`src/rtl/cpu_pipe_pkg.sv`:
```
// cpu_pipe_pkg
//   Shared widths and per-boundary payload layouts for the CPU pipeline.
//   The CPU top packs these structs into a pipe_stage_reg data_i and
//   unpacks data_o back into the same type at each stage boundary.
package cpu_pipe_pkg;

  localparam int XLEN       = 32;
  localparam int REG_IDX_W  = 5;
  localparam int WB_CTRL_W  = 3;
  localparam int MEM_CTRL_W = 2;
  localparam int EX_CTRL_W  = 6;

  typedef struct packed {
    logic [XLEN-1:0] pc;
    logic [31:0]     instr;
  } if_id_data_t;

  typedef struct packed {
    logic [XLEN-1:0]      pc_plus4;
    logic [XLEN-1:0]      rs1_val;
    logic [XLEN-1:0]      rs2_val;
    logic [XLEN-1:0]      imm;
    logic [REG_IDX_W-1:0] rd;
  } id_ex_data_t;

  typedef struct packed {
    logic [XLEN-1:0]      alu_res;
    logic [XLEN-1:0]      store_val;
    logic [REG_IDX_W-1:0] rd;
    logic [XLEN-1:0]      pc_plus4;
  } ex_mem_data_t;

  typedef struct packed {
    logic [XLEN-1:0]      dm_rdata;
    logic [XLEN-1:0]      alu_res;
    logic [REG_IDX_W-1:0] rd;
    logic [XLEN-1:0]      pc_plus4;
  } mem_wb_data_t;

  localparam int MEM_WB_DATA_W = $bits(mem_wb_data_t);

endpackage

```
`src/rtl/pipe_sat_counter.sv`:
```
// pipe_sat_counter
//   Up-counter that sticks at all-ones instead of wrapping.
//   clk_i   : clock, rising edge
//   clr_i   : synchronous clear, highest priority
//   en_i    : count enable
//   cnt_o   : current count
module pipe_sat_counter #(
  parameter int CNT_W = 16
) (
  input  logic             clk_i,
  input  logic             clr_i,
  input  logic             en_i,
  output logic [CNT_W-1:0] cnt_o
);

  always_ff @(posedge clk_i) begin
    if (clr_i) begin
      cnt_o <= '0;
    end else if (en_i && (cnt_o != {CNT_W{1'b1}})) begin
      cnt_o <= cnt_o + CNT_W'(1);
    end
  end

endmodule

```
`src/rtl/pipe_stage_reg.sv`:
```
// pipe_stage_reg
//   Reusable inter-stage register with valid/ready handshake and a
//   one-entry skid buffer, so ready_o is purely registered.
//   clk_i        : clock, rising edge
//   rst_i        : synchronous reset, active-high
//   valid_i/ready_o/ctrl_i/data_i : upstream side
//   flush_i      : drop held entries and the incoming beat
//   valid_o/ready_i/ctrl_o/data_o : downstream side
//   stall_cnt_o  : saturating count of cycles with valid_o & ~ready_i
module pipe_stage_reg
  import cpu_pipe_pkg::*;
#(
  parameter int CTRL_W = WB_CTRL_W,
  parameter int DATA_W = MEM_WB_DATA_W,
  parameter int CNT_W  = 16
) (
  input  logic              clk_i,
  input  logic              rst_i,
  input  logic              valid_i,
  output logic              ready_o,
  input  logic [CTRL_W-1:0] ctrl_i,
  input  logic [DATA_W-1:0] data_i,
  input  logic              flush_i,
  output logic              valid_o,
  input  logic              ready_i,
  output logic [CTRL_W-1:0] ctrl_o,
  output logic [DATA_W-1:0] data_o,
  output logic [CNT_W-1:0]  stall_cnt_o
);

  logic              main_valid;
  logic [CTRL_W-1:0] main_ctrl;
  logic [DATA_W-1:0] main_data;
  logic              skid_valid;
  logic [CTRL_W-1:0] skid_ctrl;
  logic [DATA_W-1:0] skid_data;
  logic              in_fire;
  logic              out_fire;

  // Upstream only ever sees the skid occupancy, never ready_i directly.
  assign ready_o  = ~skid_valid;
  assign in_fire  = valid_i & ready_o;
  assign out_fire = main_valid & ready_i;

  always_ff @(posedge clk_i) begin
    if (rst_i) begin
      main_valid <= 1'b0;
      main_ctrl  <= '0;
      main_data  <= '0;
      skid_valid <= 1'b0;
      skid_ctrl  <= '0;
      skid_data  <= '0;
    end else if (flush_i) begin
      // Payload registers are left alone so data_o keeps its last value.
      main_valid <= 1'b0;
      skid_valid <= 1'b0;
    end else if (skid_valid) begin
      if (out_fire) begin
        main_valid <= 1'b1;
        main_ctrl  <= skid_ctrl;
        main_data  <= skid_data;
        skid_valid <= 1'b0;
      end
    end else if (in_fire) begin
      if (!main_valid || out_fire) begin
        main_valid <= 1'b1;
        main_ctrl  <= ctrl_i;
        main_data  <= data_i;
      end else begin
        skid_valid <= 1'b1;
        skid_ctrl  <= ctrl_i;
        skid_data  <= data_i;
      end
    end else if (out_fire) begin
      main_valid <= 1'b0;
    end
  end

  assign valid_o = main_valid;
  // A bubble must never carry live control bits downstream.
  assign ctrl_o  = main_valid ? main_ctrl : '0;
  assign data_o  = main_data;

  pipe_sat_counter #(
    .CNT_W (CNT_W)
  ) u_stall_cnt (
    .clk_i (clk_i),
    .clr_i (rst_i),
    .en_i  (main_valid & ~ready_i),
    .cnt_o (stall_cnt_o)
  );

endmodule

```
`config.mk`:
```
export PLATFORM = ihp-sg13g2
export DESIGN_NAME = pipe_stage_reg
export DESIGN_NICKNAME = d
export VERILOG_FILES = /design/src/rtl/cpu_pipe_pkg.sv /design/src/rtl/pipe_sat_counter.sv /design/src/rtl/pipe_stage_reg.sv
export SDC_FILE = /design/constraint.sdc
export NUM_CORES = 1
export LEC_CHECK = 0
export BUFFER_PORTS_ARGS = -buffer_cell sg13g2_buf_2
export CORE_ASPECT_RATIO = 0.5
export CORE_MARGIN = 20
export CORE_UTILIZATION = 25
export DETAILED_ROUTE_END_ITERATION = 12
export PLACE_DENSITY = 0.39
export SETUP_SLACK_MARGIN = 0.3
export SLEW_MARGIN = 20
export SYNTH_ARGS = -nofsm -noshare
export SYNTH_HDL_FRONTEND = slang
export SYNTH_SLANG_ARGS = --single-unit
```
`constraint.sdc`:
```
create_clock -name clk_i -period 1.4 [get_ports clk_i]
set_input_delay 0.14 -clock clk_i [delete_from_list [all_inputs] [get_ports clk_i]]
set_output_delay 0.14 -clock clk_i [all_outputs]
set_load 0.01 [all_outputs]
```
=== Yosys cells after proc, flatten, opt, wreduce, memory -nomap -nowiden ===
Cells that the tools add are included.

* Register bits: 226

* $add $sub $neg: 1
* Equality and inequality tests: 3
* Mux-type cells: 18
* Bitwise gates (word level): 7
* Reductions and logical operators: 10

{| class="wikitable"
|+ Operators by type and width
! operator !! number
|-
| $mux 101 || 4
|-
| $add 16x1->16 const B || 1
|-
| $ne 16x16->1 const B || 1
|-
| $mux 3 || 5
|-
| $mux 1 || 9
|-
| $reduce_and 4->1 || 2
|-
| $reduce_bool 2->1 || 3
|-
| $not 1->1 || 4
|-
| $and 1x1->1 || 3
|-
| $ne 3x2->1 const B || 1
|-
| $reduce_and 3->1 || 1
|-
| $ne 2x1->1 const B || 1
|-
| $reduce_or 2->1 || 1
|-
| $logic_and 1x1->1 || 1
|-
| $logic_not 1->1 || 1
|-
| $logic_or 1x1->1 || 1
|}

=== Depth between registers and ports, before layout ===
Gate-level depths: netlist of the first run.

* Depth after elaboration: 5
* Gate-level depth with buffers: 8

=== Hierarchy ===
A second synthesis of the first run with hierarchy kept.

* Cell total of the unflattened synthesis: 1250
* Area total of the unflattened synthesis: 22349.7 sq um

{| class="wikitable"
|+ By module, submodules not included
! module !! instances !! cells each !! area an instance (sq um) !! sequential area each (sq um)
|-
| pipe_stage_reg || 1 || 1154 || 20778.5 || 10287.6
|-
| pipe_sat_counter || 1 || 96 || 1571.3 || 783.8
|}

=== Worst setup path after synthesis of the first run ===
OpenSTA, ideal clock, no wires.

* Path kind: register to register
* From: reg main_valid (netlist: valid_o)
* To: reg u_stall_cnt.cnt_o[13]
* Setup time: 0.122 ns
* Arrival time: 1.001 ns
* Data required time: 1.278 ns
* Path slack: 0.277 ns
* Stages on the path, launching flop included: 7
* Path buffers: 2
* Cells stage by stage: dfrbpq_1 > buf_8 > nand3b_1 > buf_4 > nor4_2 > and3_1 > mux2_1

* Longest elaborated chain between the ends: 2

{| class="wikitable"
|+ RTL lines
! element !! RTL line !! text
|-
| start, declared || pipe_stage_reg.sv:31 || <nowiki>logic main_valid;</nowiki>
|-
| start signal, assigned || pipe_stage_reg.sv:47 || <nowiki>main_valid <= 1'b0;</nowiki>
|-
| start signal, assigned || pipe_stage_reg.sv:55 || <nowiki>main_valid <= 1'b0;</nowiki>
|-
| start signal, assigned || pipe_stage_reg.sv:59 || <nowiki>main_valid <= 1'b1;</nowiki>
|-
| $and 1x1->1 || pipe_stage_reg.sv:89 || <nowiki>.en_i (main_valid & ~ready_i),</nowiki>
|-
| $logic_and 1x1->1 || pipe_sat_counter.sv:19 || <nowiki>end else if (en_i && (cnt_o != {CNT_W{1'b1}})) begin</nowiki>
|-
| end signal, assigned || pipe_sat_counter.sv:20 || <nowiki>cnt_o <= cnt_o + CNT_W'(1);</nowiki>
|-
| end, declared || pipe_sat_counter.sv:13 || <nowiki>output logic [CNT_W-1:0] cnt_o</nowiki>
|}

No other way between the ends.
A chain may end at the register's enable or synchronous reset.

=== Worst setup path after layout of the first run ===
* From: reg main_valid (netlist: valid_o)
* To: reg skid_data[87]

* Longest elaborated chain between the ends: 4

{| class="wikitable"
|+ RTL lines
! element !! RTL line !! text
|-
| $and 1x1->1 / $logic_not 1->1 (equally long branches) || pipe_stage_reg.sv:43, pipe_stage_reg.sv:65 ||
|-
| $logic_or 1x1->1 * || pipe_stage_reg.sv:65 || <nowiki>if (!main_valid || out_fire) begin</nowiki>
|-
| $not 1->1 (no source line) * || - ||
|-
| $reduce_and 4->1 (no source line) * || - ||
|-
| end signal, assigned || pipe_stage_reg.sv:72 || <nowiki>skid_data <= data_i;</nowiki>
|-
| end, declared || pipe_stage_reg.sv:36 || <nowiki>logic [DATA_W-1:0] skid_data;</nowiki>
|}

Mark *: on every way between the ends. The rest lies on a longest branch, timed or not.

==> impl_metrics.yaml, run 1 <==
detailed_routing:
  wl_um: 50010
  dr_wl_metal4_um: 473
  wl_metal2_um: 31200
  drc_errors: 0
  vias: 9095
  wl_metal3_um: 18340
  drt_first_iter_violations: 256
  first_pass_iters: 4
  antenna_left: 0
  viasPerCell: 5.150
  post_drt_wl_per_cell_um: 28.32
job:
  cap_violations: 0
worst_hold_path:
  hp-class: "in -> reg"
  holdPathStages: 3
worst_setup_path:
  cp_max_fo: 8
  crit_chain: "nand2b_2 -> buf_1 -> or3_2 -> buf_8 -> buf_16 -> buf_16 -> nand2_1 -> a21oi_2"
  startpoint_type: "flip-flop"
  critPathMaxStageDelay_ps: 240
  cpMostUsedCell: "buf_16"
  crit_type: "reg -> reg"
  worstPathArrival_ps: 1260
  cp-end-kind: "flip-flop"
  rr_worst_depth: 8
  crit_slowest_cell: "or3_2"
  required_ps: 1530
power_and_ir_drop:
  sw_frac_of_total: 0.1690
  irDropWorstVdd_mv: 4.946
  seq_power_share: 0.536
  switchingPower_uw: 2870
  p_int_uw: 14110
  clkPwrFrac: 0.383
  power_frac_comb: 0.081
  p_per_area_nw_per_um2: 558.1
  power.leakage_uw: 3.113
timing:
  drv_fanout: 0
  relSlewSlack: 0.8992
  period_minus_slack_ps: 1123
  rsz0062_at_grt: "true"
  tightest_slew_ps: 252.8
  hold_viol_final: 0
  skew_ps: 3.832
  tns_ps: 0
  maxSlewViolCount: 0
  max_freq_mhz: 890.5
  fin_crit_sh: 0.8021
  setup_viol: 0
synthesis:
  syn-cell-area_um2: 19770
  avgSynthCellArea_um2: 17.37
  yosys_warnings: 1
  synth-seq-cells: 226
  ys_types: 26
  ys_seq_area_frac: 0.5601
  netlist_instances: 1138
clocking:
  clockBufferDepth: 3
  cts.sinks: 226
  ctsHoldBuffers: 0
  cts_tree: "done"
  cts_buffers: 38
  cts_root_buf: "buf_16"
  htree_levels: 3
  path_clk_slew_ps: 30
  clk_latency_ps: 260
floorplanning:
  die_h_um: 238.8
  die_w_um: 437.7
  coreArea_um2: 76620
  n_tap_cell: 0
  start_util: 0.2580
  fp.dieArea_um2: 104500
  io_pins: 231
  rows: 51
placement:
  dp_hpwl_um: 38510
  place.gp.congestion: 0.4687
  place_area_um2: 23910
  io_buffers: 230
final_layout:
  drive_gt1_frac: 0.4009
  final_area_um2: 30430
  nets: 1873
  nFillCells: 4765
  final_common_cell: "buf_2"
  antennaDiodeCount: 0
  syn2layout_area_growth_pct: 53.93
  layout_common_cells: "253 x buf_2, 226 x tiehi, 215 x dfrbpq_1, 149 x nor2_1, 133 x nand2_1"
  fin_util: 0.3971
grt:
  grt_pass1_vias: 9614
  grt_pass1_wl_um: 72300
  antenna_found_initial: 0
  grt_max_degree: 9
  track_usage: 0.05952
  grt-ovfl-total: 0
run_status:
  status: "finished clean"
## final timing paths
path                                     from  slack [ps]            end
worst max-delay path                  valid_o         280  skid_data[87]
worst min-delay path               data_i[83]          60  skid_data[83]
worst max register to register        valid_o         280  skid_data[87]
worst min register to register  skid_data[26]         290  skid_data[26]
## logic make-up after synthesis
kind of cell	count (synthesis)	share of synthesized area
buf+inv	104	0.05352
flops	226	0.5601
other cells	1	0.0003672
compound gates	122	0.05700
mux	111	0.1019
simple gates	574	0.2271
## timing repair
action,4_1_cts,5_1_grt
resized for setup,118,455
setup buffers,32,30
pin swaps,12,152
setup endpoints to repair,211,217
## flip-flops by register name (all words and copies together), names as in the netlist
| signal | count |
|---|---|
| main_ctrl | 3 |
| data_o | 101 |
| valid_o | 1 |
| skid_data | 101 |
| skid_ctrl | 3 |
| skid_valid | 1 |
| u_stall_cnt.cnt_o | 16 |
## stage by stage
step / power [uW] / worst slack [ps] / hold WS, ps / cells
finish: 16980 / 277.0 / 56.16 / 1766
global route: 17550 / 194.9 / 9.407 / 1766
CTS: 16830 / 275.5 / 3.177 / 1736
detailed placement: 10180 / 94.46 / 287.9 / 1662
global placement: 10170 / 123.3 / 286.1 / 1662
floorplan: 9673 / 309.3 / 225.5 / 1363
## layout make-up
cell class	count	area [um^2]	area share
Clock buffer	42	1905	0.06262
Inverter	13	70.76	0.002326
Multi-Input combinational cell	807	9054	0.2976
Sequential cell	226	11090	0.3645
Tie cell	226	1640	0.05391
Timing Repair Buffer	452	6664	0.2190
## per-layer routing
| metal | track usage | share of wire |
|---|---|---|
| Metal5 | 0 | 0 |
| Metal4 | 0 | 0.0095 |
| Metal3 | 0.08447 | 0.37 |
| Metal2 | 0.1612 | 0.62 |
## power groups by stage
stage / Clock [uW] / Combinational, uW / Sequential (uW)
floorplan: 0 / 481 / 9190
global placement: 0 / 1000 / 9170
detailed placement: 0 / 1000 / 9170
CTS: 6660 / 1060 / 9110
global route: 6910 / 1510 / 9130
finish: 6500 / 1380 / 9110
## critical path, delay by kind of cell, from the launching register on
| family | cells | cell delay (ps) |
|---|---|---|
| buffers and inverters | 4 | 370 |
| and+or+nand+nor | 3 | 370 |
| DFF | 1 | 200 |
| AOI/OAI and AO/OA | 1 | 60 |
## cell usage after synthesis
cell type  count  area (um^2)
a21o_1         1        12.70
a21oi_1      111         1007
a221oi_1       3        43.55
and2_1         5        45.36
and3_1         2        25.40
and4_1         1        14.52
buf_1         35        254.0
buf_2         33        299.4
buf_4         12        174.2
buf_8         11        259.5
dfrbpq_1     226        11070
inv_1         13        70.76
mux2_1       111         2014
nand2_1      215         1560
nand2b_1       2        18.14
nand3_1        3        27.22
nand3b_1       1        12.70
nand4_1        4        43.55
nor2_1       220         1597
nor2b_1        5        45.36
nor3_1       109        988.8
nor4_1         3        32.66
nor4_2         3        65.32
o21ai_1        7        63.50
or3_1          1        12.70
tiehi          1        7.258
Power figures use the tool's default switching activity.
==> inputs of run 2 (changes only) <==
- ABC_AREA: default -> 1
- PLACE_DENSITY: 0.39 -> 0.4
- clock period: 1.4 -> 1.17 ns (I/O delays scaled with it)
==> run 2 against run 1 <==
  * Sequential power up 20%
  * Count of clock-buffer cells in the layout unchanged
  * Total power increased by 20%
  * Final cell count rose by 9.1%
  * First-iteration DRC count rose by 6.3%
  * Synthesized cell count rose by 12%
  * Critical path depth rose by 5
  * Cell area grew 1.4%
  * Largest power group unchanged
  * The flow now finishes with violations (setup timing)
  * Register-to-register slack worse by 580 ps
  * Clock skew increased by 1.8 ps
  * Utilization increased by 0.89 points
  * Clock power up 20%
==> impl_metrics.yaml, run 2 <==
detailed_routing:
  antenna_left: 0
  post_drt_wl_per_cell_um: 24.16
  wl_metal2_um: 28900
  vias: 9502
  dr_wl_metal4_um: 248
  drc_errors: 0
  wl_um: 46570
  first_pass_iters: 4
  wl_metal3_um: 17410
  viasPerCell: 4.931
  drt_first_iter_violations: 272
grt:
  antenna_found_initial: 0
  grt_pass1_vias: 9963
  grt_max_degree: 9
  track_usage: 0.05771
  grt_pass1_wl_um: 69770
  grt-ovfl-total: 0
run_status:
  violations: "setup timing"
  status: "finished, violations left"
floorplanning:
  die_w_um: 434.4
  start_util: 0.2560
  die_h_um: 237.2
  coreArea_um2: 75970
  io_pins: 231
  n_tap_cell: 0
  rows: 51
  fp.dieArea_um2: 103100
timing:
  period_minus_slack_ps: 1474
  drv_fanout: 0
  skew_ps: 5.654
  fin_hold_ws_ps: 69.72
  hold_viol_final: 0
  tightest_slew_ps: 200.9
  setup_viol: 17
  tns_ps: -3939
  fin_crit_sh: 1.260
  maxSlewViolCount: 0
  relSlewSlack: 0.9199
  max_freq_mhz: 678.3
  worst_slack_ps: -304.2
  rsz0062_at_grt: "true"
clocking:
  htree_levels: 3
  clockBufferDepth: 3
  cts_buffers: 38
  clk_latency_ps: 260
  cts.sinks: 226
  path_clk_slew_ps: 30
  cts_tree: "done"
  cts_root_buf: "buf_16"
power_and_ir_drop:
  p_per_area_nw_per_um2: 658.5
  seq_power_share: 0.536
  switchingPower_uw: 3445
  p_int_uw: 16860
  power_frac_comb: 0.080
  irDropWorstVdd_mv: 14.24
  sw_frac_of_total: 0.1696
  finalPower_uw: 20310
  clkPwrFrac: 0.384
  power.leakage_uw: 3.070
worst_setup_path:
  reg2reg_slack_ps: -300
  worstPathArrival_ps: 1610
  crit_type: "reg -> reg"
  required_ps: 1310
  startpoint_type: "flip-flop"
  cp-end-kind: "flip-flop"
  cp_max_fo: 6
placement:
  place.gp.congestion: 0.4715
  dp_hpwl_um: 35780
  place_area_um2: 24330
  io_buffers: 230
synthesis:
  yosysTopAreaCellShare: 0.5693
  ys_seq_area_frac: 0.5693
  ys_top_cells_by_count: "313 x o21ai_1, 230 x inv_1, 226 x dfrbpq_1"
  syn-cell-area_um2: 19450
  synth_area_leaders: "dfrbpq_1 57%, o21ai_1 15%, a21oi_1 10%"
  netlist_instances: 1270
  avgSynthCellArea_um2: 15.31
  yosysTopAreaCell: "dfrbpq_1"
  yosysMostFrequentCell: "o21ai_1"
  synth-seq-cells: 226
  yosys_warnings: 1
  synth-main-ff-cell: "dfrbpq_1"
  ys_types: 24
job:
  cap_violations: 0
final_layout:
  layout_common_cells: "313 x o21ai_1, 263 x buf_2, 226 x tiehi, 224 x inv_1, 220 x dfrbpq_1"
  final_area_um2: 30840
  antennaDiodeCount: 0
  syn2layout_area_growth_pct: 58.60
  nets: 2034
  final_common_cell: "o21ai_1"
  drive_gt1_frac: 0.2735
  nFillCells: 4728
worst_hold_path:
  hp-class: "in -> reg"
==> run 2: kinds of logic after synthesis <==
| kind of cell | Yosys count | synth area share |
|---|---|---|
| compound gates | 538 | 0.2526 |
| flops | 226 | 0.5693 |
| xor+xnor | 4 | 0.002985 |
| buf+inv | 329 | 0.1037 |
| other cells | 1 | 0.0003732 |
| simple gates | 172 | 0.07100 |
==> run 2: per-layer routing <==
metal,vias to the layer above,part of all wire,track usage
Metal1,5408,-,-
Metal2,4071,0.62,0.1559
Metal3,23,0.37,0.08347
Metal4,0,0.0053,0
Metal5,-,0,0
==> run 2: power by group through the flow <==
| stage | Sequential, uW | Combinational, uW | Clock (uW) |
|---|---|---|---|
| floorplan | 11000 | 548 | 0 |
| global placement | 11000 | 1180 | 0 |
| detailed placement | 11000 | 1170 | 0 |
| CTS | 10900 | 1570 | 8050 |
| global route | 10900 | 1790 | 8360 |
| finish | 10900 | 1630 | 7810 |
==> run 2: worst max-delay path: stages (launching register included) <==
cell and delay [ps]:
dfrbpq_2 180, nand2_2 60, nor3_2 110, nand4_1 150
nor3_2 130, nand3_1 130, nor3_2 110, nand3_1 90
buf_4 100, buf_8 80, buf_1 70, nand2_2 30
nand2_2 40, a21oi_2 60
==> run 2: timing repair <==
| item | CTS | global route |
|---|---|---|
| hold buffers | 0 | 0 |
| gates resized for setup | 321 | 56 |
| pin swaps | 60 | 67 |
| endpoints found under the setup margin | 231 | 233 |
| setup buffers | 36 | 29 |
==> run 2: per-stage QoR <==
stage / setup slack, ps / utilization / cells
6_report: -304.2 / 0.4060 / 1927
5_1_grt: -458.4 / 0.4060 / 1927
4_1_cts: -275.3 / 0.3955 / 1898
3_5_place_dp: -270.7 / 0.3202 / 1820
3_3_place_gp: -215.2 / 0.3202 / 1820
2_1_floorplan: -265.7 / - / 1495
==> run 2: area by class of cell <==
| type | count | area [um^2] | share of cell area |
|---|---|---|---|
| clock buffers | 42 | 1905 | 0.06176 |
| repair buffers | 487 | 8343 | 0.2705 |
| flip-flops and latches | 226 | 11080 | 0.3593 |
| tie cells | 226 | 1640 | 0.05318 |
| inverters | 232 | 1295 | 0.04200 |
| multi-input cells | 714 | 6579 | 0.2133 |
==> run 2: worst paths after layout <==
check,startpoint,cells past startpoint,end
worst max-delay path,u_stall_cnt.cnt_o[1],13,u_stall_cnt.cnt_o[0]
worst min-delay path,data_i[97],3,skid_data[97]
worst min register to register,data_o[66],2,data_o[66]
worst max register to register,u_stall_cnt.cnt_o[1],13,u_stall_cnt.cnt_o[0]
==> inputs of run 3 (changes only) <==
- CORE_UTILIZATION: 25 -> 32
- PLACE_DENSITY: 0.4 -> 0.49
==> run 3 against run 2 <==
  * The flow still finishes with violations (setup timing)
  * Count of clock-buffer cells in the layout is the same
  * Global-route usage grew 1.2 points
  * Hold slack worse by 3.7 ps
  * Largest power group unchanged
  * Maximum frequency fell by 3.2%
  * Highest routed layer unchanged
  * Non-clock buffer count up 26
  * Utilization rose by 12 points
  * Register-to-register slack worse by 50 ps
  * Combinational power is essentially flat
  * Setup slack worse by 49 ps
  * Die area shrank 19%
==> impl_metrics.yaml, run 3 (synthesis results as in run 2) <==
timing:
  fin_crit_sh: 1.302
  worst_slack_ps: -352.8
  max_freq_mhz: 656.7
  tightest_slew_ps: 206.9
  setup_viol: 16
  relSlewSlack: 0.9175
  maxSlewViolCount: 0
  rsz0062_at_grt: "true"
  period_minus_slack_ps: 1523
  hold_viol_final: 0
  drv_fanout: 0
  skew_ps: 8.090
  fin_hold_ws_ps: 66.00
worst_setup_path:
  startpoint_type: "flip-flop"
  crit_type: "reg -> reg"
  critPathTopFamily: "buffers and inverters"
  cp_num_buf_inv: 13
  crit_chain: "nand2_2 -> buf_1 -> buf_1 -> buf_1 -> buf_1 -> buf_1 -> buf_1 -> buf_1 -> buf_1 -> buf_1 -> buf_1 -> buf_1 -> buf_1 -> buf_1 -> xnor2_1 -> nand3_1 -> a21oi_2"
  worstPathArrival_ps: 1660
  cpMostUsedCell: "buf_1"
  crit_slowest_cell: "dfrbpq_2"
  crit_start: "u_stall_cnt.cnt_o[1]"
  reg2reg_from: "u_stall_cnt.cnt_o[1]"
  cp-end-kind: "flip-flop"
  cp_max_fo: 2
  critPathMaxStageDelay_ps: 180
  required_ps: 1300
final_layout:
  nFillCells: 3323
  drive_gt1_frac: 0.2888
  syn2layout_area_growth_pct: 61.12
  instances_no_fill: 1953
  nets: 2060
  regArea_um2: 11080
  final_common_cell: "o21ai_1"
  antennaDiodeCount: 0
  multi_input_area_um2: 6679
  layout_common_cells: "313 x o21ai_1, 263 x buf_2, 226 x tiehi, 223 x inv_1, 221 x dfrbpq_1"
  final_area_um2: 31330
floorplanning:
  coreArea_um2: 59280
  die_h_um: 214.3
  n_tap_cell: 0
  rows: 45
  io_pins: 231
  start_util: 0.3281
  fp.dieArea_um2: 83300
  die_w_um: 388.6
placement:
  place.gp.congestion: 0.4815
  place_inst: 1848
  place_area_um2: 24700
  dp_hpwl_um: 34750
  io_buffers: 230
detailed_routing:
  antenna_left: 0
  post_drt_wl_per_cell_um: 23.31
  viasPerCell: 5.106
  first_pass_iters: 5
  drt_first_iter_violations: 385
  vias: 9972
  drc_errors: 0
  wl_um: 45530
clocking:
  cts.sinks: 226
  cts_root_buf: "buf_16"
  cts_buffers: 38
  clockBufferDepth: 3
  cts_tree: "done"
  htree_levels: 3
  clk_latency_ps: 260
  path_clk_slew_ps: 20
power_and_ir_drop:
  p_per_area_nw_per_um2: 645.0
  power.leakage_uw: 2.012
  irDropWorstVdd_mv: 28.28
job:
  cap_violations: 0
grt:
  track_usage: 0.06945
  grt_pass1_wl_um: 68990
  grt_max_degree: 9
  antenna_found_initial: 0
  grt_pass1_vias: 10120
  grt-ovfl-total: 0
worst_hold_path:
  min_from: "data_i[97]"
  hp-class: "in -> reg"
run_status:
  status: "finished, violations left"
  violations: "setup timing"
## run 3: changes by cell type in the layout (fill, tap and decap cells not counted), sizes merged
cell,change
buf,+26
## run 3: final cells by class
cell class	instances	area share
multi-input cells	714	0.2131
flip-flops and latches	226	0.3536
inverters	232	0.04140
clock buffers	42	0.06080
tie cells	226	0.05235
repair buffers	513	0.2787
## run 3: per-stage QoR
stage,total power [uW],setup TNS [ps],utilization,setup WS [ps]
final,20210,-4887,0.5286,-352.8
after global routing,20880,-8847,0.5286,-433.5
after CTS,20320,-4302,0.5132,-287.8
after detailed placement,12160,-5299,0.4167,-280.7
after global placement,12140,-3264,0.4161,-228.2
after floorplan,11550,-3582,-,-265.7
## run 3: path summary, 6_finish.rpt
| check | endpoint | slack (ps) | cells past startpoint |
|---|---|---|---|
| setup / recovery | u_stall_cnt.cnt_o[2] | -350 | 17 |
| hold / removal | skid_data[97] | 70 | 3 |
| setup reg to reg | u_stall_cnt.cnt_o[2] | -350 | 17 |
| hold reg to reg | data_o[13] | 280 | 2 |
## run 3: what timing repair did
action	CTS	global route
hold endpoints to repair	0	0
hold buffers	0	0
pin swaps	61	87
setup buffers	37	26
setup endpoints to repair	230	232
gates resized for setup	316	83
## run 3: worst min-delay path: stages
cell	delay (ps)
buf_2	60
o21ai_1	80
a21oi_1	30
## run 3: power by group
part / switching (uW) / internal, uW
Combinational: 793 / 850
Clock: 2460 / 5220
Sequential: 81.5 / 10800
## run 3: metal layers
layer,GRT usage,share of wire,routed length [um]
Metal2,0.1942,0.63,28820
Metal3,0.09434,0.35,16020
Metal4,0.00005127,0.015,687
Metal5,0,0,0
